This design was run with modified .lib files in place of the original ASAP7 PDK's. Gate delays, capacitances and power were changed (see the excerpt below), so these are not the results of the original ASAP7. The PDK's .lef, .gds and wire RC files are unchanged.

### src/rtl/sys_clkgen_div.sv
// -----------------------------------------------------------------------------
// sys_clkgen_div
//   Programmable clock divider with edge strobes and a wait-cycle engine that
//   counts periods of the divided clock.
//
//   Ports
//     Clk        in   system clock, all logic on its rising edge
//     Rst        in   synchronous active-high reset
//     En         in   run the divided clock while high
//     Div        in   requested divisor (ClkOut period in Clk cycles)
//     DivLoad    in   strobe: capture Div into the pending divisor
//     ClkOut     out  registered divided clock
//     Tick       out  pulse on the first high cycle of each ClkOut period
//     TickFall   out  pulse on the first low cycle after a high phase
//     Running    out  divider state machine is not idle
//     WaitStart  in   strobe: start a wait of WaitCycles Ticks
//     WaitCycles in   number of Ticks to wait
//     WaitBusy   out  wait in progress
//     WaitDone   out  pulse when a wait completes
// -----------------------------------------------------------------------------
module sys_clkgen_div #(
    parameter int DIV_W       = 16,
    parameter int CNT_W       = 32,
    parameter int DEFAULT_DIV = 500
) (
    input  logic             Clk,
    input  logic             Rst,
    input  logic             En,
    input  logic [DIV_W-1:0] Div,
    input  logic             DivLoad,
    output logic             ClkOut,
    output logic             Tick,
    output logic             TickFall,
    output logic             Running,
    input  logic             WaitStart,
    input  logic [CNT_W-1:0] WaitCycles,
    output logic             WaitBusy,
    output logic             WaitDone
);

    typedef enum logic [1:0] {
        ST_IDLE = 2'd0,
        ST_HIGH = 2'd1,
        ST_LOW  = 2'd2
    } state_t;

    localparam logic [DIV_W-1:0] LP_DEF_DIV = DIV_W'(DEFAULT_DIV);
    localparam logic [DIV_W-1:0] LP_ONE     = DIV_W'(1);
    localparam logic [DIV_W-1:0] LP_TWO     = DIV_W'(2);
    localparam logic [CNT_W-1:0] LP_CNT_ONE = CNT_W'(1);

    // Divisors below 2 cannot form a high and a low phase; treat them as 2.
    function automatic logic [DIV_W-1:0] f_clamp_div(input logic [DIV_W-1:0] d);
        f_clamp_div = (d < LP_TWO) ? LP_TWO : d;
    endfunction

    state_t           r_state;
    state_t           w_state_nxt;
    logic [DIV_W-1:0] r_phase;
    logic [DIV_W-1:0] w_phase_nxt;
    logic [DIV_W-1:0] r_div_act;
    logic [DIV_W-1:0] w_div_act_nxt;
    logic [DIV_W-1:0] r_div_pend;
    logic             r_clk_out;
    logic             w_clk_out_nxt;
    logic             r_tick;
    logic             w_tick_nxt;
    logic             r_tick_fall;
    logic             w_tick_fall_nxt;

    logic             r_wait_busy;
    logic             r_wait_done;
    logic [CNT_W-1:0] r_wait_cnt;
    logic [CNT_W-1:0] w_wait_cnt_dec;

    // Phase lengths. The active divisor is stored already clamped; the pending
    // one is clamped as it is promoted at a period boundary. Hi >= 1 always,
    // so Hi-1 and Lo-1 never underflow, and D - floor(D/2) cannot overflow.
    logic [DIV_W-1:0] w_pend_div;
    logic [DIV_W-1:0] w_pend_hi;
    logic [DIV_W-1:0] w_act_lo;

    assign w_pend_div = f_clamp_div(r_div_pend);
    assign w_pend_hi  = w_pend_div >> 1;
    assign w_act_lo   = r_div_act - (r_div_act >> 1);

    always_ff @(posedge Clk) begin
        if (Rst) begin
            r_state     <= ST_IDLE;
            r_phase     <= '0;
            r_div_act   <= LP_DEF_DIV;
            r_clk_out   <= 1'b0;
            r_tick      <= 1'b0;
            r_tick_fall <= 1'b0;
        end else begin
            r_state     <= w_state_nxt;
            r_phase     <= w_phase_nxt;
            r_div_act   <= w_div_act_nxt;
            r_clk_out   <= w_clk_out_nxt;
            r_tick      <= w_tick_nxt;
            r_tick_fall <= w_tick_fall_nxt;
        end
    end

    // A load coinciding with a boundary lands here after the boundary has
    // already promoted the old pending value, so it waits one more period.
    always_ff @(posedge Clk) begin
        if (Rst) begin
            r_div_pend <= LP_DEF_DIV;
        end else if (DivLoad) begin
            r_div_pend <= Div;
        end
    end

    always_comb begin
        w_state_nxt     = r_state;
        w_phase_nxt     = r_phase;
        w_div_act_nxt   = r_div_act;
        w_clk_out_nxt   = r_clk_out;
        w_tick_nxt      = 1'b0;
        w_tick_fall_nxt = 1'b0;
        case (r_state)
            ST_IDLE: begin
                w_clk_out_nxt = 1'b0;
                if (En) begin
                    w_state_nxt   = ST_HIGH;
                    w_clk_out_nxt = 1'b1;
                    w_tick_nxt    = 1'b1;
                    w_div_act_nxt = w_pend_div;
                    w_phase_nxt   = w_pend_hi - LP_ONE;
                end
            end
            ST_HIGH: begin
                // En is not looked at: a started high phase always completes.
                if (r_phase == '0) begin
                    w_state_nxt     = ST_LOW;
                    w_clk_out_nxt   = 1'b0;
                    w_tick_fall_nxt = 1'b1;
                    w_phase_nxt     = w_act_lo - LP_ONE;
                end else begin
                    w_phase_nxt = r_phase - LP_ONE;
                end
            end
            ST_LOW: begin
                if (r_phase == '0) begin
                    if (En) begin
                        w_state_nxt   = ST_HIGH;
                        w_clk_out_nxt = 1'b1;
                        w_tick_nxt    = 1'b1;
                        w_div_act_nxt = w_pend_div;
                        w_phase_nxt   = w_pend_hi - LP_ONE;
                    end else begin
                        w_state_nxt = ST_IDLE;
                        w_phase_nxt = '0;
                    end
                end else begin
                    w_phase_nxt = r_phase - LP_ONE;
                end
            end
            default: begin
                w_state_nxt   = ST_IDLE;
                w_phase_nxt   = '0;
                w_clk_out_nxt = 1'b0;
            end
        endcase
    end

    // Wait engine. WaitStart has priority over a Tick in the same cycle, so
    // that Tick is not counted against the new wait.
    assign w_wait_cnt_dec = r_wait_cnt - LP_CNT_ONE;

    always_ff @(posedge Clk) begin
        if (Rst) begin
            r_wait_busy <= 1'b0;
            r_wait_done <= 1'b0;
            r_wait_cnt  <= '0;
        end else if (WaitStart) begin
            if (WaitCycles != '0) begin
                r_wait_busy <= 1'b1;
                r_wait_done <= 1'b0;
                r_wait_cnt  <= WaitCycles;
            end else begin
                r_wait_busy <= 1'b0;
                r_wait_done <= 1'b1;
                r_wait_cnt  <= '0;
            end
        end else if (r_wait_busy && r_tick) begin
            r_wait_cnt <= w_wait_cnt_dec;
            if (w_wait_cnt_dec == '0) begin
                r_wait_busy <= 1'b0;
                r_wait_done <= 1'b1;
            end else begin
                r_wait_done <= 1'b0;
            end
        end else begin
            r_wait_done <= 1'b0;
        end
    end

    assign ClkOut   = r_clk_out;
    assign Tick     = r_tick;
    assign TickFall = r_tick_fall;
    assign Running  = (r_state != ST_IDLE);
    assign WaitBusy = r_wait_busy;
    assign WaitDone = r_wait_done;

endmodule

### config.mk
export PLATFORM = asap7
export DESIGN_NAME = sys_clkgen_div
export DESIGN_NICKNAME = d
export VERILOG_FILES = /design/src/rtl/sys_clkgen_div.sv
export SDC_FILE = /design/constraint.sdc
export NUM_CORES = 1
export LEC_CHECK = 0
export BUFFER_PORTS_ARGS = -buffer_cell BUFx4_ASAP7_75t_R
export CORE_ASPECT_RATIO = 2
export CORE_MARGIN = 1
export CORE_UTILIZATION = 60
export CORNER = TC
export CTS_BUF_LIST = BUFx2_ASAP7_75t_R
export CTS_CLUSTER_SIZE = 40
export DETAILED_ROUTE_END_ITERATION = 6
export HOLD_SLACK_MARGIN = 2.0
export MAX_ROUTING_LAYER = M5
export PLACE_DENSITY = 0.84
export SYNTH_ARGS = -nofsm -noshare
export SYNTH_HDL_FRONTEND = slang
export SYNTH_SLANG_ARGS = --single-unit
export TC_NLDM_LIB_FILES = /design/modified/asap7sc7p5t_AO_RVT_TT_nldm_211120.lib /design/modified/asap7sc7p5t_INVBUF_RVT_TT_nldm_220122.lib /design/modified/asap7sc7p5t_OA_RVT_TT_nldm_211120.lib /design/modified/asap7sc7p5t_SIMPLE_RVT_TT_nldm_211120.lib /design/modified/asap7sc7p5t_SEQ_RVT_TT_nldm_220123.lib
export TNS_END_PERCENT = 10
### constraint.sdc
# times in ps, capacitances in fF
create_clock -name Clk -period 450 [get_ports Clk]
set_input_delay 90 -clock Clk [delete_from_list [all_inputs] [get_ports Clk]]
set_output_delay 90 -clock Clk [all_outputs]
set_load 3 [all_outputs]
### asap7_excerpts/config.mk
# Excerpt of asap7/config.mk
# A value set with ?= is a default, which the design's own settings replace.
export DONT_USE_CELLS          = *x1p*_ASAP7* *xp*_ASAP7*
export DONT_USE_CELLS          += SDF* ICG*
export IO_PLACER_H             ?= M4
export IO_PLACER_V             ?= M5
export MIN_ROUTING_LAYER       ?= M2
export MIN_CLK_ROUTING_LAYER   ?= M4
export MAX_ROUTING_LAYER       ?= M7
### asap7_excerpts/tech.lef
# Excerpt of asap7/lef/asap7_tech_1x_201209.lef
LAYER M2
  TYPE ROUTING ;
  DIRECTION HORIZONTAL ;
  WIDTH 0.018 ;
  PITCH 0.045 0.036 ;
END M2
LAYER M3
  TYPE ROUTING ;
  DIRECTION VERTICAL ;
  PITCH 0.036 ;
  WIDTH 0.018 ;
END M3
LAYER M4
  TYPE ROUTING ;
  DIRECTION HORIZONTAL ;
  PITCH 0.048 ;
  WIDTH 0.024 ;
END M4
LAYER M5
  TYPE ROUTING ;
  DIRECTION VERTICAL ;
  PITCH 0.048 ;
  WIDTH 0.024 ;
END M5
LAYER M6
  TYPE ROUTING ;
  DIRECTION HORIZONTAL ;
  PITCH 0.064 ;
  WIDTH 0.032 ;
END M6
LAYER M7
  TYPE ROUTING ;
  DIRECTION VERTICAL ;
  PITCH 0.064 ;
  WIDTH 0.032 ;
  TYPE ROUTING ;
  DIRECTION VERTICAL ;
END M7
# Excerpt of asap7/lef/asap7sc7p5t_28_R_1x_220121a.lef
SITE asap7sc7p5t
  CLASS CORE ;
  SIZE 0.054 BY 0.270 ;
END asap7sc7p5t
### asap7_excerpts/setRC.tcl
# Excerpt of asap7/setRC.tcl
# kohm/um and fF/um, for estimates until the routed wires are extracted.
set_layer_rc -layer M2 -resistance 4.62311E-02 -capacitance 1.84542E-01
set_layer_rc -layer M3 -resistance 3.63251E-02 -capacitance 1.53955E-01
set_layer_rc -layer M4 -resistance 2.03083E-02 -capacitance 1.89434E-01
set_layer_rc -layer M5 -resistance 1.93005E-02 -capacitance 1.71593E-01
set_layer_rc -layer M6 -resistance 1.18619E-02 -capacitance 1.76146E-01
set_layer_rc -layer M7 -resistance 1.25311E-02 -capacitance 1.47030E-01
set_wire_rc -signal -resistance 3.23151E-02 -capacitance 1.73323E-01
set_wire_rc -clock -resistance 5.13971E-02 -capacitance 1.44549E-01
### asap7_excerpts/modified/cells.lib
/* Modified .lib (not the original ASAP7 values) */
/* Excerpt of the modified library that the flow read. It holds, for a selection of cell families,
   the type with the most instances after synthesis of the first run. Some cells of the worst setup
   path after layout of the first run are included. Delay tables are given for some arcs of that
   path, cut to the rows and columns near its slews and loads. Of an arc's conditions, only those
   that set its delay on the path are kept. The other tables are samples, cut to their first index
   points. Units and nominal conditions, the same in each file, are given once. Everything else is
   left out. */
/* /design/modified/asap7sc7p5t_AO_RVT_TT_nldm_211120.lib (modified) */
library (asap7sc7p5t_AO_RVT_TT_nldm_211120) {
  delay_model : table_lookup;
  capacitive_load_unit (1,ff);
  leakage_power_unit : "1pW";
  time_unit : "1ps";
  voltage_unit : "1V";
  input_threshold_pct_fall : 50;
  input_threshold_pct_rise : 50;
  nom_voltage : 0.7;
  output_threshold_pct_fall : 50;
  output_threshold_pct_rise : 50;
  slew_lower_threshold_pct_fall : 10;
  slew_lower_threshold_pct_rise : 10;
  slew_upper_threshold_pct_fall : 90;
  slew_upper_threshold_pct_rise : 90;
  lu_table_template (delay_template_7x7_x1) {
    variable_1 : input_net_transition;
    variable_2 : total_output_net_capacitance;
  }
  power_lut_template (power_template_7x7_x1) {
    variable_1 : input_transition_time;
    variable_2 : total_output_net_capacitance;
  }
  cell (AO21x1_ASAP7_75t_R) {
    area : 0.08748;
    leakage_power () {
      value : 179.573;
    }
    pin (Y) {
      direction : output;
      function : "(A1 * A2) + (B)";
      timing () {
        related_pin : "A1";
        timing_sense : positive_unate;
        timing_type : combinational;
        cell_rise (delay_template_7x7_x1) {
          index_1 ("5, 10, 20");
          index_2 ("0.72, 1.44");
          values ( \
            "12.2848, 14.696", \
            "13.1011, 15.5111", \
            "14.6005, 17.0131" \
          );
        }
      }
      internal_power () {
        related_pin : "B";
        when : "(!A1 * !A2)";
        rise_power (power_template_7x7_x1) {
          index_1 ("5, 10, 20");
          index_2 ("0.72, 1.44, 2.88");
          values ( \
            "0.0656968, 0.0683319, 0.0704893", \
            "0.0629928, 0.065479, 0.0677157", \
            "0.0603434, 0.0624388, 0.0652613" \
          );
        }
      }
    }
    pin (A1) {
      direction : input;
      capacitance : 0.695031;
    }
    pin (A2) {
      direction : input;
      capacitance : 0.712525;
    }
    pin (B) {
      direction : input;
      capacitance : 0.713421;
    }
  }
}
/* /design/modified/asap7sc7p5t_INVBUF_RVT_TT_nldm_220122.lib (modified) */
library (asap7sc7p5t_INVBUF_RVT_TT_nldm_211120) {
  lu_table_template (delay_template_7x7_x1) {
    variable_1 : input_net_transition;
    variable_2 : total_output_net_capacitance;
  }
  cell (BUFx2_ASAP7_75t_R) {
    area : 0.0729;
    leakage_power () {
      value : 169.168;
    }
    pin (Y) {
      direction : output;
      function : "A";
      timing () {
        related_pin : "A";
        timing_sense : positive_unate;
        timing_type : combinational;
        cell_rise (delay_template_7x7_x1) {
          index_1 ("5, 10");
          index_2 ("1.44, 2.88");
          values ( \
            "20.2241, 24.1837", \
            "22.3471, 26.2235" \
          );
        }
      }
    }
    pin (A) {
      direction : input;
      capacitance : 0.507565;
    }
  }
  cell (INVx1_ASAP7_75t_R) {
    area : 0.04374;
    leakage_power () {
      value : 79.2961;
    }
    pin (Y) {
      direction : output;
      function : "!A";
      timing () {
        related_pin : "A";
        timing_sense : negative_unate;
        timing_type : combinational;
        cell_rise (delay_template_7x7_x1) {
          index_1 ("5, 10, 20");
          index_2 ("0.72, 1.44, 2.88");
          values ( \
            "6.63086, 9.4476, 14.9525", \
            "8.35139, 11.1513, 16.6204", \
            "11.1295, 14.6579, 20.318" \
          );
        }
      }
    }
    pin (A) {
      direction : input;
      capacitance : 0.874098;
    }
  }
}
/* /design/modified/asap7sc7p5t_OA_RVT_TT_nldm_211120.lib (modified) */
library (asap7sc7p5t_OA_RVT_TT_nldm_211120) {
  lu_table_template (delay_template_7x7_x1) {
    variable_1 : input_net_transition;
    variable_2 : total_output_net_capacitance;
  }
  cell (OA211x2_ASAP7_75t_R) {
    area : 0.11664;
    leakage_power () {
      value : 118.834;
    }
    pin (Y) {
      direction : output;
      function : "(A1 * B * C) + (A2 * B * C)";
    }
    pin (A1) {
      direction : input;
      capacitance : 0.639401;
    }
    pin (A2) {
      direction : input;
      capacitance : 0.677149;
    }
    pin (B) {
      direction : input;
      capacitance : 0.515894;
    }
    pin (C) {
      direction : input;
      capacitance : 0.529835;
    }
  }
  cell (OA21x2_ASAP7_75t_R) {
    area : 0.10206;
    pin (Y) {
      direction : output;
      function : "(A1 * B) + (A2 * B)";
      timing () {
        related_pin : "A2";
        timing_sense : positive_unate;
        timing_type : combinational;
        cell_rise (delay_template_7x7_x1) {
          index_1 ("10, 20, 40, 80");
          index_2 ("1.44, 2.88");
          values ( \
            "17.7867, 20.7625", \
            "20.316, 23.319", \
            "24.6709, 27.715", \
            "30.3927, 33.46" \
          );
        }
      }
    }
    pin (A1) {
      direction : input;
      capacitance : 0.726636;
    }
    pin (A2) {
      direction : input;
      capacitance : 0.766207;
    }
    pin (B) {
      direction : input;
      capacitance : 0.750177;
    }
  }
}
/* /design/modified/asap7sc7p5t_SIMPLE_RVT_TT_nldm_211120.lib (modified) */
library (asap7sc7p5t_SIMPLE_RVT_TT_nldm_211120) {
  lu_table_template (delay_template_7x7_x1) {
    variable_1 : input_net_transition;
    variable_2 : total_output_net_capacitance;
  }
  power_lut_template (power_template_7x7_x1) {
    variable_1 : input_transition_time;
    variable_2 : total_output_net_capacitance;
  }
  cell (AND2x2_ASAP7_75t_R) {
    area : 0.08748;
    leakage_power () {
      value : 205.207;
    }
    pin (Y) {
      direction : output;
      function : "(A * B)";
    }
    pin (A) {
      direction : input;
      capacitance : 0.463993;
    }
    pin (B) {
      direction : input;
      capacitance : 0.505269;
    }
  }
  cell (AND3x4_ASAP7_75t_R) {
    area : 0.20412;
    pin (Y) {
      direction : output;
      function : "(A * B * C)";
      timing () {
        related_pin : "A";
        timing_sense : positive_unate;
        timing_type : combinational;
        cell_rise (delay_template_7x7_x1) {
          index_1 ("40, 80, 160");
          index_2 ("2.88, 5.76, 11.52");
          values ( \
            "37.3211, 41.7245, 49.2731", \
            "45.2211, 49.7657, 57.3461", \
            "55.8362, 60.5408, 68.1234" \
          );
        }
      }
    }
    pin (A) {
      direction : input;
      capacitance : 0.955115;
    }
    pin (B) {
      direction : input;
      capacitance : 0.914729;
    }
    pin (C) {
      direction : input;
      capacitance : 0.945399;
    }
  }
  cell (NAND2x1_ASAP7_75t_R) {
    area : 0.08748;
    leakage_power () {
      value : 120.431;
    }
    pin (Y) {
      direction : output;
      function : "(!A) + (!B)";
      timing () {
        related_pin : "A";
        timing_sense : negative_unate;
        timing_type : combinational;
        cell_rise (delay_template_7x7_x1) {
          index_1 ("5, 10, 20");
          index_2 ("0.72, 1.44");
          values ( \
            "9.44316, 12.1406", \
            "11.0042, 13.7901", \
            "14.3331, 17.0666" \
          );
        }
      }
      internal_power () {
        related_pin : "B";
        rise_power (power_template_7x7_x1) {
          index_1 ("5, 10, 20");
          index_2 ("0.72, 1.44, 2.88");
          values ( \
            "0.141543, 0.147174, 0.151734", \
            "0.135975, 0.140386, 0.145489", \
            "0.130466, 0.133823, 0.138907" \
          );
        }
      }
    }
    pin (A) {
      direction : input;
      capacitance : 0.930772;
    }
    pin (B) {
      direction : input;
      capacitance : 0.930911;
    }
  }
  cell (NOR2x1_ASAP7_75t_R) {
    area : 0.08748;
    leakage_power () {
      value : 61.5471;
    }
    pin (Y) {
      direction : output;
      function : "(!A * !B)";
      timing () {
        related_pin : "A";
        timing_sense : negative_unate;
        timing_type : combinational;
        cell_rise (delay_template_7x7_x1) {
          index_1 ("5, 10");
          index_2 ("0.72, 1.44, 2.88");
          values ( \
            "9.30614, 12.1194, 17.6615", \
            "10.8138, 13.6492, 19.2202" \
          );
        }
      }
    }
    pin (A) {
      direction : input;
      capacitance : 1.26171;
    }
    pin (B) {
      direction : input;
      capacitance : 1.28165;
    }
  }
  cell (OR2x2_ASAP7_75t_R) {
    area : 0.08748;
    leakage_power () {
      value : 163.703;
    }
    pin (Y) {
      direction : output;
      function : "(A) + (B)";
      timing () {
        related_pin : "A";
        timing_sense : positive_unate;
        timing_type : combinational;
        cell_rise (delay_template_7x7_x1) {
          index_1 ("5, 10, 20");
          index_2 ("1.44, 2.88, 5.76");
          values ( \
            "14.0176, 16.5736, 21.1459", \
            "15.3542, 17.9222, 22.4967", \
            "17.9053, 20.4403, 25.0129" \
          );
        }
      }
    }
    pin (A) {
      direction : input;
      capacitance : 0.471247;
    }
    pin (B) {
      direction : input;
      capacitance : 0.484311;
    }
  }
  cell (XNOR2x2_ASAP7_75t_R) {
    area : 0.16038;
    leakage_power () {
      value : 354.805;
    }
    pin (Y) {
      direction : output;
      function : "(A * B) + (!A * !B)";
    }
    pin (A) {
      direction : input;
      capacitance : 1.31308;
    }
    pin (B) {
      direction : input;
      capacitance : 1.26947;
    }
  }
  cell (XOR2x1_ASAP7_75t_R) {
    area : 0.17496;
    pin (Y) {
      direction : output;
      function : "(A * !B) + (!A * B)";
      timing () {
        related_pin : "B";
        timing_sense : positive_unate;
        timing_type : combinational;
        when : "!A";
        cell_rise (delay_template_7x7_x1) {
          index_1 ("5, 10, 20");
          index_2 ("1.44, 2.88");
          values ( \
            "22.9326, 28.908", \
            "24.5549, 30.6501", \
            "27.5018, 33.6984" \
          );
        }
      }
    }
    pin (A) {
      direction : input;
      capacitance : 2.05065;
    }
    pin (B) {
      direction : input;
      capacitance : 2.05548;
    }
  }
}
/* /design/modified/asap7sc7p5t_SEQ_RVT_TT_nldm_220123.lib (modified) */
library (asap7sc7p5t_SEQ_RVT_TT_nldm_220123) {
  lu_table_template (delay_template_7x7) {
    variable_1 : input_net_transition;
    variable_2 : total_output_net_capacitance;
  }
  power_lut_template (passive_power_template_7x1) {
    variable_1 : input_transition_time;
  }
  cell (DFFHQNx1_ASAP7_75t_R) {
    area : 0.2916;
    leakage_power () {
      value : 277.982;
    }
    pin (QN) {
      direction : output;
      function : "IQN";
      timing () {
        related_pin : "CLK";
        timing_sense : non_unate;
        timing_type : rising_edge;
        cell_rise (delay_template_7x7) {
          index_1 ("20, 40, 80");
          index_2 ("2.88, 5.76");
          values ( \
            "80.2114, 96.7119", \
            "86.9182, 103.413", \
            "96.135, 112.636" \
          );
        }
      }
    }
    pin (CLK) {
      direction : input;
      capacitance : 0.659883;
      internal_power () {
        when : "(!D * !QN)";
        fall_power (passive_power_template_7x1) {
          index_1 ("5, 10");
          values ( \
            "0.482023, 0.47914" \
          );
        }
      }
    }
    pin (D) {
      direction : input;
      capacitance : 0.776763;
    }
    ff (IQN,IQNN) {
      clocked_on : "CLK";
      next_state : "!D";
    }
  }
}
# results with the modified .lib
# Use of the excerpt's cells after synthesis of the first run
[synth_cell_usage]
columns = ["cell", "count", "total_area_um2"]
rows = [
  ["DFFHQNx1", 87, 25.369],
  ["NAND2x1", 62, 5.424],
  ["AO21x1", 58, 5.074],
  ["BUFx2", 44, 3.208],
  ["OA211x2", 42, 4.899],
  ["AND2x2", 40, 3.499],
  ["INVx1", 39, 1.706],
  ["XNOR2x2", 28, 4.491],
  ["NOR2x1", 18, 1.575],
  ["OA21x2", 17, 1.735],
  ["OR2x2", 17, 1.487],
  ["XOR2x1", 4, 0.700],
  ["AND3x4", 3, 0.612],
  ["other types (27)", 217, 27.367],
  ["total", 676, 87.145],
]

# Slew, load and delay along the final worst setup path of the first run
# Extracted parasitics: loads include the wires, and delays are computed at the effective capacitance, not at the whole load.
[layout_launch]
path_kind = "register to register"
launch_clock_arrival_ps = 93.0
[layout_path_arcs]
columns = ["cell", "arc", "edge_in_out", "input_wire_delay_ps", "input_transition_ps", "fanout", "load_cap_fF", "cell_delay_ps", "t_out_ps"]
rows = [
  ["DFFHQNx1", "CLK -> QN", "rise -> rise", 0.0, 76.4, 5, 4.96, 107.0, 200.0],
  ["AND5x2", "C -> Y", "rise -> rise", 0.5, 69.7, 9, 6.74, 65.1, 265.6],
  ["AND3x1", "B -> Y", "rise -> rise", 1.1, 43.9, 9, 7.82, 64.3, 330.9],
  ["AND3x4", "A -> Y", "rise -> rise", 1.3, 82.2, 1, 2.34, 44.6, 376.8],
  ["XOR2x1", "B -> Y", "rise -> rise", 0.2, 15.6, 2, 2.28, 29.7, 406.7],
  ["AND5x2", "D -> Y", "rise -> rise", 0.1, 35.8, 1, 1.62, 48.9, 455.8],
  ["AND5x2", "A -> Y", "rise -> rise", 0.2, 18.4, 2, 2.35, 38.4, 494.4],
  ["OA21x2", "A2 -> Y", "rise -> rise", 0.1, 21.5, 1, 0.85, 19.4, 513.9],
]
[layout_capture]
arrival_time_ps = 513.9
required_time_ps = 530.5
slack_ps = 16.6

# results with the modified .lib
==> impl_metrics.csv, run 1 <==
group,metric,value,unit
outcome,status,"complete, no violations",
yosys,syn_area,87.1,sq um
critical_path,crit_path_frequent_cell,"AND5x2",
sta,relSlewSlack,24.8,%
grt,track_usage,15.3,%
floorplanning,die_w,10.5,um
place,pre_cts_slack,33.8,ps
critical_path,path_delay_family,"simple AND/OR/NAND/NOR gates",
critical_path,worstPathRequired,531,ps
clock_network,htreeDepth,3,
layout,nets,764,
yosys,synth-simple-area-share,29.6,%
detailed_routing,drt-initial-drc-count,144,
yosys,yosysSeqAreaShare,29.1,%
pwr,total_leakage_power,101,nW
critical_path,crit_chain,"AND5x2 > AND3x1 > AND3x4 > XOR2x1 > AND5x2 > AND5x2 > OA21x2",
yosys,ys.flop_type,"DFFHQNx1",
clock_network,clkLatencyLatePin,96,ps
layout,drive_above_1_share,40.1,%
place,gp_congestion,0.713,
grt,grt_max_degree,40,
layout,antenna_cells,0,
detailed_routing,via_per_inst,7.55,
clock_network,cts_hold_buf,0,
floorplanning,rows,62,
critical_path,cp_num_buf_inv,0,
grt,grt_pass1_vias,6280,
yosys,synthDominantCellAreaShare,29.1,%
yosys,synth-compound-area-share,22.7,%
critical_path,critical_path_peak_fanout,9,
yosys,synthesis.nets,729,
detailed_routing,first_pass_iters,4,
yosys,ys_top_cells_by_count,"DFFHQNx1 (87), NAND2x1 (62), AO21x1 (58), BUFx2 (44), OA211x2 (42)",
sta,hold_viol,0,
floorplanning,initial_core_util,61.4,%
clock_network,post_cts_resized,0,
sta,min_period,433,ps
grt,grt_pass1_wl,3010,um
sta,fmax,2310,MHz
layout,seq_area,25.4,sq um
yosys,syn_inst,676,
yosys,synth_top_area_cell,"DFFHQNx1",
sta,final.setup.tns,0,ps
detailed_routing,vias,6344,
pwr,p_per_area,5850,nW/um^2
sta,finClkSkew,12.6,ps
floorplanning,io_pins,59,
place,port-buffer-count,58,
sta,setup_viol,0,
grt,overflow,0,
yosys,yosys_warnings,1,
floorplanning,die_h,19.0,um
yosys,synth_xor_area_share,11.1,%
detailed_routing,detail-route-antenna-nets,0,
detailed_routing,routed_wl,1910,um
clock_network,numCtsBuffers,9,
yosys,synthArstFlopShare,0,%
yosys,yosys.cell_types.count,40,
sta,worst_slew_pin_slew,241,ps
worst_hold_path,hp-class,"primary input to register",
sta,setup_slack,16.6,ps
detailed_routing,drc,0,
yosys,synth_area_per_cell,0.129,sq um
sta,rsz0062_at_grt,"no",
sta,timing.final.crit_share,96.3,%
layout,multi_input_area,55.3,sq um
yosys,synth_adder_area_share,0,%
critical_path,cp_slowest_cell,"DFFHQNx1",
sta,slew_viol_final,0,
clock_network,cts_setup_buffers,0,
yosys,synth_comb_area_leader,"simple AND/OR/NAND/NOR gates",
clock_network,clockBufferDepth,2,
clock_network,root_buffer,"BUFx2",
place,place_hpwl,1500,um
layout,area_growth,9.85,%
critical_path,end_kind,"register",
critical_path,crit_arrival,514,ps
clock_network,cts_tree,"built",
yosys,yosysMostFrequentCell,"DFFHQNx1",
critical_path,start_kind,"register",
floorplanning,die_area,200,sq um
yosys,ys_ff_latch,87,
critical_path,cp_slowest_stage_delay,107,ps
pwr,vdd_drop_max,2.17,mV
job,max-cap-violations,0,
yosys,synth_top_cells_by_area,"DFFHQNx1 (29%), NAND2x1 (6.2%), AO21x1 (5.8%)",
critical_path,critPathKind,"register to register",
detailed_routing,wl_per_cell,2.27,um
clock_network,cts_sinks,87,
floorplanning,core_area,142,sq um
layout,fillers,701,
clock_network,clk_pin_slew,80,ps
==> final timing paths <==
kind / start / to / slack (ps) / depth (start not counted)
hold / removal: WaitCycles[9] / r_wait_cnt[9]$_SDFFE_PP0P_ / 8 / 3
setup reg to reg: r_wait_cnt[2]$_SDFFE_PP0P_ / WaitDone$_SDFF_PP0_ / 17 / 7
hold reg to reg: ClkOut$_SDFFE_PP0P_ / ClkOut$_SDFFE_PP0P_ / 71 / 2
setup / recovery: r_wait_cnt[2]$_SDFFE_PP0P_ / WaitDone$_SDFF_PP0_ / 17 / 7
==> registers in the layout, indices dropped and copies added (netlist names) <==
signal      cells
ClkOut          1
r_state         2
TickFall        1
WaitBusy        1
r_wait_cnt     32
r_div_pend     16
r_div_act      16
Tick            1
r_phase        16
WaitDone        1
==> logic make-up (layout without fill, tap and decap cells) <==
family,count (synthesis),after routing
compound gates,173,173
xor+xnor,60,60
buf+inv,95,135
flops,87,87
simple gates,261,261
==> per-stage QoR <==
| step | utilization [%] | power, mW | hold WS, ps | std cells | area, sq um |
|---|---|---|---|---|---|
| 2_1_floorplan | - | 0.382 | 70.2 | 676 | 87.1 |
| 5_1_grt | 67.5 | 0.573 | 2.62 | 840 | 95.7 |
| 3_3_place_gp | 66.1 | 0.406 | 72.5 | 824 | 93.9 |
| 4_1_cts | 67.5 | 0.558 | 6.96 | 840 | 95.7 |
| 3_5_place_dp | 66.1 | 0.409 | 74.6 | 824 | 93.9 |
| 6_report | 67.5 | 0.560 | 8.27 | 840 | 95.7 |
==> worst min-delay path: stages <==
cell and delay [ps]:
BUFx4 27, NAND2x1 14, AOI21x1 8
==> area by class of cell <==
class / instances / share of cell area (%)
clock buffers: 9 / 0.685
clock inverters: 7 / 1.28
inverters: 39 / 1.78
multi-input cells: 494 / 57.7
flip-flops and latches: 87 / 26.5
well taps: 124 / 3.78
repair buffers: 80 / 8.25
==> placed cells by master, fill, tap and decap left out, types with 2 or more instances in the layout <==
master,instances
AOI211x1,9
AND4x1,37
OR3x1,13
XOR2x2,28
BUFx4,58
NOR2x1,18
OR5x1,3
BUFx2,9
AO21x1,58
AND5x1,12
AOI21x1,20
AND4x2,2
OAI21x1,6
INVx1,39
NAND3x1,7
AO32x1,3
INVx5,4
BUFx3,21
CKINVDCx6p67,2
OR2x2,17
OA21x2,17
NAND2x1,62
OA211x2,42
OA31x2,2
OA222x2,6
XOR2x1,4
OR4x1,7
AND3x4,3
DFFHQNx1,87
NOR3x1,2
AND3x1,34
AND2x2,40
AO221x1,6
XNOR2x2,28
AND5x2,4
==> where the power goes <==
| part | internal (mW) | leakage (nW) | total (mW) | switching (mW) |
|---|---|---|---|---|
| Combinational | 0.0791 | 74.9 | 0.171 | 0.0920 |
| Sequential | 0.208 | 23.7 | 0.233 | 0.0249 |
| Clock | 0.0319 | 2.34 | 0.156 | 0.124 |
==> routing by layer <==
layer	wire length, um	vias to the layer above	share of wire, %	track usage [%]
M4	133	85	7.0	2.27
M7	0	-	0	-
M5	122	0	6.4	5.49
M6	0	0	0	-
M1	-	2474	-	-
M3	1130	395	59	29.2
M2	521	3390	27	19.1
Note: power is estimated with default switching activity, not from simulation.
==> run 2: changes to the inputs <==
==> constraint.sdc (replaced) <==
# times in ps, capacitances in fF
create_clock -name Clk -period 480 [get_ports Clk]
set_input_delay 72 -clock Clk [delete_from_list [all_inputs] [get_ports Clk]]
set_output_delay 72 -clock Clk [all_outputs]
set_load 3 [all_outputs]
# results with the modified .lib
==> run 2 against run 1 <==
Sequential share of layout area increased by 0.26 points. Utilization down 0.66 points. Global-route usage is 0.77 points lower. Non-clock buffer count is 1 higher. Cell area down 0.97%. Routed wire length down 2.8%. Critical path depth unchanged. Clock skew is 0.62 ps higher.
==> impl_metrics.csv, run 2 (same netlist as run 1, synthesis figures left out) <==
group,metric,value,unit
layout,nets,765,
layout,final_cell_mix,"DFFHQNx1 (87), NAND2x1 (62), AO21x1 (58), BUFx4 (58), OA211x2 (42)",
sta,slew_viol_final,0,
critical_path,cp_slowest_cell,"DFFHQNx1",
critical_path,path_delay_family,"simple AND/OR/NAND/NOR gates",
sta,min_period,439,ps
critical_path,reg2reg_slack,41,ps
worst_hold_path,hp-start,"Div[7]",
sta,rsz0062_at_grt,"no",
clock_network,cts_tree,"built",
clock_network,clk_pin_slew,67,ps
layout,final_common_cell,"DFFHQNx1",
critical_path,crit_arrival,514,ps
sta,timing.final.crit_share,91.5,%
sta,worst_slew_pin_slew,244,ps
critical_path,critical_path_peak_fanout,9,
clock_network,root_buffer,"BUFx2",
sta,fmax,2280,MHz
critical_path,critPathKind,"register to register",
floorplanning,rows,62,
critical_path,cp_num_buf_inv,0,
critical_path,crit_chain,"AND5x2 > AND4x1 > AND3x4 > AND3x4 > XOR2x1 > AND5x2 > OA21x2",
critical_path,reg2reg_from,"r_wait_cnt[4]$_SDFFE_PP0P_",
floorplanning,core_area,142,sq um
sta,finClkSkew,13.2,ps
grt,grt_max_degree,51,
worst_hold_path,hp-class,"primary input to register",
grt,track_usage,14.6,%
worst_hold_path,holdPathStages,3,
pwr,p_per_area,5160,nW/um^2
detailed_routing,drt-initial-drc-count,176,
detailed_routing,routed_wl,1860,um
clock_network,htreeDepth,3,
job,max-cap-violations,0,
pwr,vdd_drop_max,1.80,mV
grt,overflow,0,
detailed_routing,first_pass_iters,4,
clock_network,clkLatencyLatePin,89,ps
outcome,status,"complete, no violations",
critical_path,cp_slowest_stage_delay,105,ps
critical_path,start_kind,"register",
place,port-buffer-count,58,
detailed_routing,vias,6298,
clock_network,numCtsBuffers,9,
layout,regMostFlops,"r_wait_cnt",
critical_path,worstPathRequired,555,ps
floorplanning,die_w,10.5,um
detailed_routing,via_per_inst,7.50,
critical_path,r2r_end,"WaitDone$_SDFF_PP0_",
layout,largest_reg_flops,32,
layout,fillers,745,
floorplanning,die_h,19.0,um
sta,final.setup.tns,0,ps
clock_network,cts_sinks,87,
sta,whs,8.13,ps
detailed_routing,detail-route-antenna-nets,0,
layout,antenna_cells,0,
layout,area_growth,8.78,%
pwr,total_leakage_power,98.5,nW
clock_network,clockBufferDepth,2,
floorplanning,initial_core_util,61.4,%
critical_path,rr_worst_depth,7,
sta,hold_viol,0,
grt,grt_pass1_vias,6051,
sta,relSlewSlack,23.8,%
detailed_routing,drc,0,
sta,setup_viol,0,
grt,grt_pass1_wl,2870,um
place,gp_congestion,0.665,
detailed_routing,wl_per_cell,2.21,um
clock_network,cts_setup_buffers,0,
floorplanning,die_area,200,sq um
worst_hold_path,hold_path_end,"r_div_pend[7]$_SDFFE_PP1P_",
layout,drive_above_1_share,40.1,%
critical_path,end_kind,"register",
place,place_hpwl,1430,um
floorplanning,io_pins,59,
## run 2: changes by cell type in the layout (fill, tap and decap cells not counted), sizes merged
cell and delta:
BUF +2, CKINVDC -2
## run 2: how the worst max path moves through the flow
stage                     slack (ps)                  startpoint                   to  cells after the start
after floorplan                   93  r_wait_cnt[2]$_SDFFE_PP0P_  WaitDone$_SDFF_PP0_                      8
after global placement            64  r_wait_cnt[0]$_SDFFE_PP0P_  WaitDone$_SDFF_PP0_                      7
after detailed placement          56  r_wait_cnt[0]$_SDFFE_PP0P_  WaitDone$_SDFF_PP0_                      7
after CTS                         45  r_wait_cnt[4]$_SDFFE_PP0P_  WaitDone$_SDFF_PP0_                      7
after global routing              33  r_wait_cnt[4]$_SDFFE_PP0P_  WaitDone$_SDFF_PP0_                      7
final                             41  r_wait_cnt[4]$_SDFFE_PP0P_  WaitDone$_SDFF_PP0_                      7
## run 2: metal layers
metal  wire, um  global-route usage, %  share of wire, %
M4          109                   1.80               5.9
M7            0                      -                 0
M6            0                      -                 0
M2          539                   18.3                29
M5           77                   3.99               4.2
M3         1130                   28.8                61
## run 2: where the power goes
group | internal, mW | switching, mW | total, mW
registers | 0.194 | 0.0263 | 0.221
clock network | 0.0206 | 0.0928 | 0.113
logic | 0.0732 | 0.0822 | 0.155
## run 2: through the flow
stage	instances	utilization (%)	power (mW)	instance area (sq um)	setup slack (ps)
final	840	66.8	0.489	94.8	40.8
after global routing	840	66.8	0.501	94.8	32.9
after CTS	825	66.0	0.486	93.7	45.2
after detailed placement	808	65.2	0.380	92.5	55.8
after global placement	808	65.2	0.378	92.5	64.3
after floorplan	676	-	0.358	87.1	93.3
## run 2: final cells by class
class,instances,area [sq um],area share [%]
Inverter,39,1.71,1.80
Clock inverter,5,0.321,0.338
Sequential cell,87,25.4,26.8
Multi-Input combinational cell,494,55.3,58.3
Tap cell,124,3.62,3.81
Timing Repair Buffer,81,7.80,8.23
Clock buffer,10,0.729,0.769
## run 2: what timing repair did
action,CTS,global route
hold buffers,2,15
gates resized for setup,0,0
hold endpoints to repair,2,15
## run 2: tightest hold or removal path: stages
cell	delay, ps
BUFx4	25
OR2x2	17
AO21x1	15
==> run 3: changes to the inputs <==
Settings changed: CELL_PAD_IN_SITES_DETAIL_PLACEMENT from default to 0, CELL_PAD_IN_SITES_GLOBAL_PLACEMENT from default to 1, CORE_UTILIZATION 60 to 49, PLACE_DENSITY 0.84 to 0.85.
# results with the modified .lib
==> run 3 against run 2 <==
Count of clock-buffer cells in the layout unchanged. Hold slack improved by 1.3 ps. Critical endpoint unchanged. Maximum frequency fell by 0.69%.
==> impl_metrics.csv, run 3 (same netlist as run 1, synthesis figures left out) <==
group,metric,value,unit
detailed_routing,drt-initial-drc-count,120,
layout,regMostFlops,"r_wait_cnt",
floorplanning,die_w,11.4,um
detailed_routing,drc,0,
floorplanning,initial_core_util,49.8,%
layout,largest_reg_flops,32,
place,pre_cts_slack,55.2,ps
clock_network,root_buffer,"BUFx2",
sta,rsz0062_at_grt,"no",
detailed_routing,wl_per_cell,2.27,um
pwr,p_per_area,5200,nW/um^2
sta,worst_slew_pin_slew,240,ps
clock_network,clockBufferDepth,2,
critical_path,critPathKind,"register to register",
detailed_routing,detail-route-antenna-nets,0,
place,dp.cells,825,
job,max-cap-violations,0,
outcome,status,"complete, no violations",
pwr,vdd_drop_max,1.71,mV
sta,fmax,2260,MHz
layout,drive_above_1_share,41.5,%
clock_network,htreeDepth,3,
layout,final_cell_mix,"DFFHQNx1 (87), NAND2x1 (62), AO21x1 (58), BUFx4 (58), OA211x2 (42)",
layout,final_cells,871,
detailed_routing,first_pass_iters,4,
detailed_routing,m2_length,596,um
grt,grt_max_degree,40,
pwr,total_leakage_power,100,nW
grt,grt_pass1_vias,6043,
layout,final_common_cell,"DFFHQNx1",
sta,finClkSkew,11.5,ps
layout,fillers,907,
sta,final.setup.tns,0,ps
clock_network,clkLatencyLatePin,93,ps
floorplanning,rows,69,
sta,timing.final.crit_share,92.1,%
critical_path,cp_slowest_cell,"DFFHQNx1",
worst_hold_path,hp-class,"primary input to register",
detailed_routing,routed_wl,1980,um
clock_network,cts_tree,"built",
clock_network,numCtsBuffers,9,
clock_network,cts_setup_buffers,0,
place,port-buffer-count,58,
grt,grt_pass1_wl,3030,um
detailed_routing,wl_m3,1200,um
critical_path,end_kind,"register",
detailed_routing,via_per_inst,7.17,
critical_path,cp_slowest_stage_delay,109,ps
sta,hold_viol,0,
layout,nets,781,
layout,multi_input_area,55.3,sq um
floorplanning,die_h,20.9,um
grt,track_usage,13.0,%
place,gp_congestion,0.627,
detailed_routing,vias,6242,
layout,antenna_cells,0,
sta,setup_viol,0,
critical_path,worstPathRequired,555,ps
clock_network,clk_pin_slew,69,ps
floorplanning,die_area,238,sq um
critical_path,start_kind,"register",
layout,seq_area,25.4,sq um
floorplanning,core_area,175,sq um
grt,overflow,0,
clock_network,post_cts_resized,0,
sta,min_period,442,ps
critical_path,crit_chain,"AND5x2 > AND4x1 > AND3x4 > AND3x4 > XOR2x1 > AND5x2 > OA21x2",
critical_path,crit_arrival,518,ps
layout,fin_util,55.1,%
layout,area_growth,10.7,%
clock_network,cts_sinks,87,
sta,relSlewSlack,24.9,%
critical_path,critical_path_peak_fanout,9,
sta,slew_viol_final,0,
floorplanning,io_pins,59,
detailed_routing,m4_length,99,um
place,place_hpwl,1520,um
sta,setup_slack,37.8,ps
-- run 3: cell types whose count changed in the layout (fill, tap and decap cells not counted), sizes merged --
cell  change
INV       +1
BUF      +16
-- run 3: path summary, 6_finish.rpt --
kind	start	cells past startpoint	endpoint	slack (ps)
max	r_wait_cnt[0]$_SDFFE_PP0P_	7	WaitDone$_SDFF_PP0_	38
min reg2reg	ClkOut$_SDFFE_PP0P_	2	ClkOut$_SDFFE_PP0P_	71
min	WaitCycles[20]	4	r_wait_cnt[20]$_SDFFE_PP0P_	9
max reg2reg	r_wait_cnt[0]$_SDFFE_PP0P_	7	WaitDone$_SDFF_PP0_	38
-- run 3: per-layer routing --
| layer | up-vias | GRT usage, % | part of all wire, % |
|---|---|---|---|
| M1 | 2506 | - | - |
| M2 | 3404 | 16.4 | 30 |
| M3 | 270 | 25.6 | 61 |
| M4 | 62 | 1.62 | 5.0 |
| M5 | 0 | 3.63 | 4.1 |
| M6 | 0 | - | 0 |
| M7 | - | - | 0 |
-- run 3: critical path, delay by kind of cell (launching register included) --
kind / cells / cell delay (ps)
xor gates and xnor gates: 1 / 30
DFF: 1 / 109
and+or+nand+nor: 5 / 264
AOI/OAI and AO/OA: 1 / 20
-- run 3: layout make-up --
type	instances	share of cell area (%)
multi-input cells	494	57.3
repair buffers	97	9.28
inverters	39	1.77
clock buffers	10	0.756
flip-flops and latches	87	26.3
well taps	138	4.17
clock inverters	6	0.468
-- run 3: where the power goes --
group          switching, mW  internal [mW]  leakage (nW)  total (mW)
clock                  0.100         0.0232          1.60       0.123
combinational         0.0832         0.0745          74.9       0.158
sequential            0.0263          0.194          23.7       0.221
total                  0.210          0.292           100       0.502
-- run 3: what timing repair did --
action                                 4_1_cts  5_1_grt
hold buffers                                15       15
setup endpoints to repair                    0        0
endpoints found under the hold margin       15       15
-- run 3: metrics by stage --
| stage | cell area [sq um] | total power [mW] | hold WS, ps |
|---|---|---|---|
| 2_1_floorplan | 87.1 | 0.358 | 70.2 |
| 3_3_place_gp | 93.1 | 0.379 | 72.0 |
| 3_5_place_dp | 93.1 | 0.381 | 73.7 |
| 4_1_cts | 95.4 | 0.499 | 2.72 |
| 5_1_grt | 96.5 | 0.516 | 3.86 |
| 6_report | 96.5 | 0.502 | 9.41 |
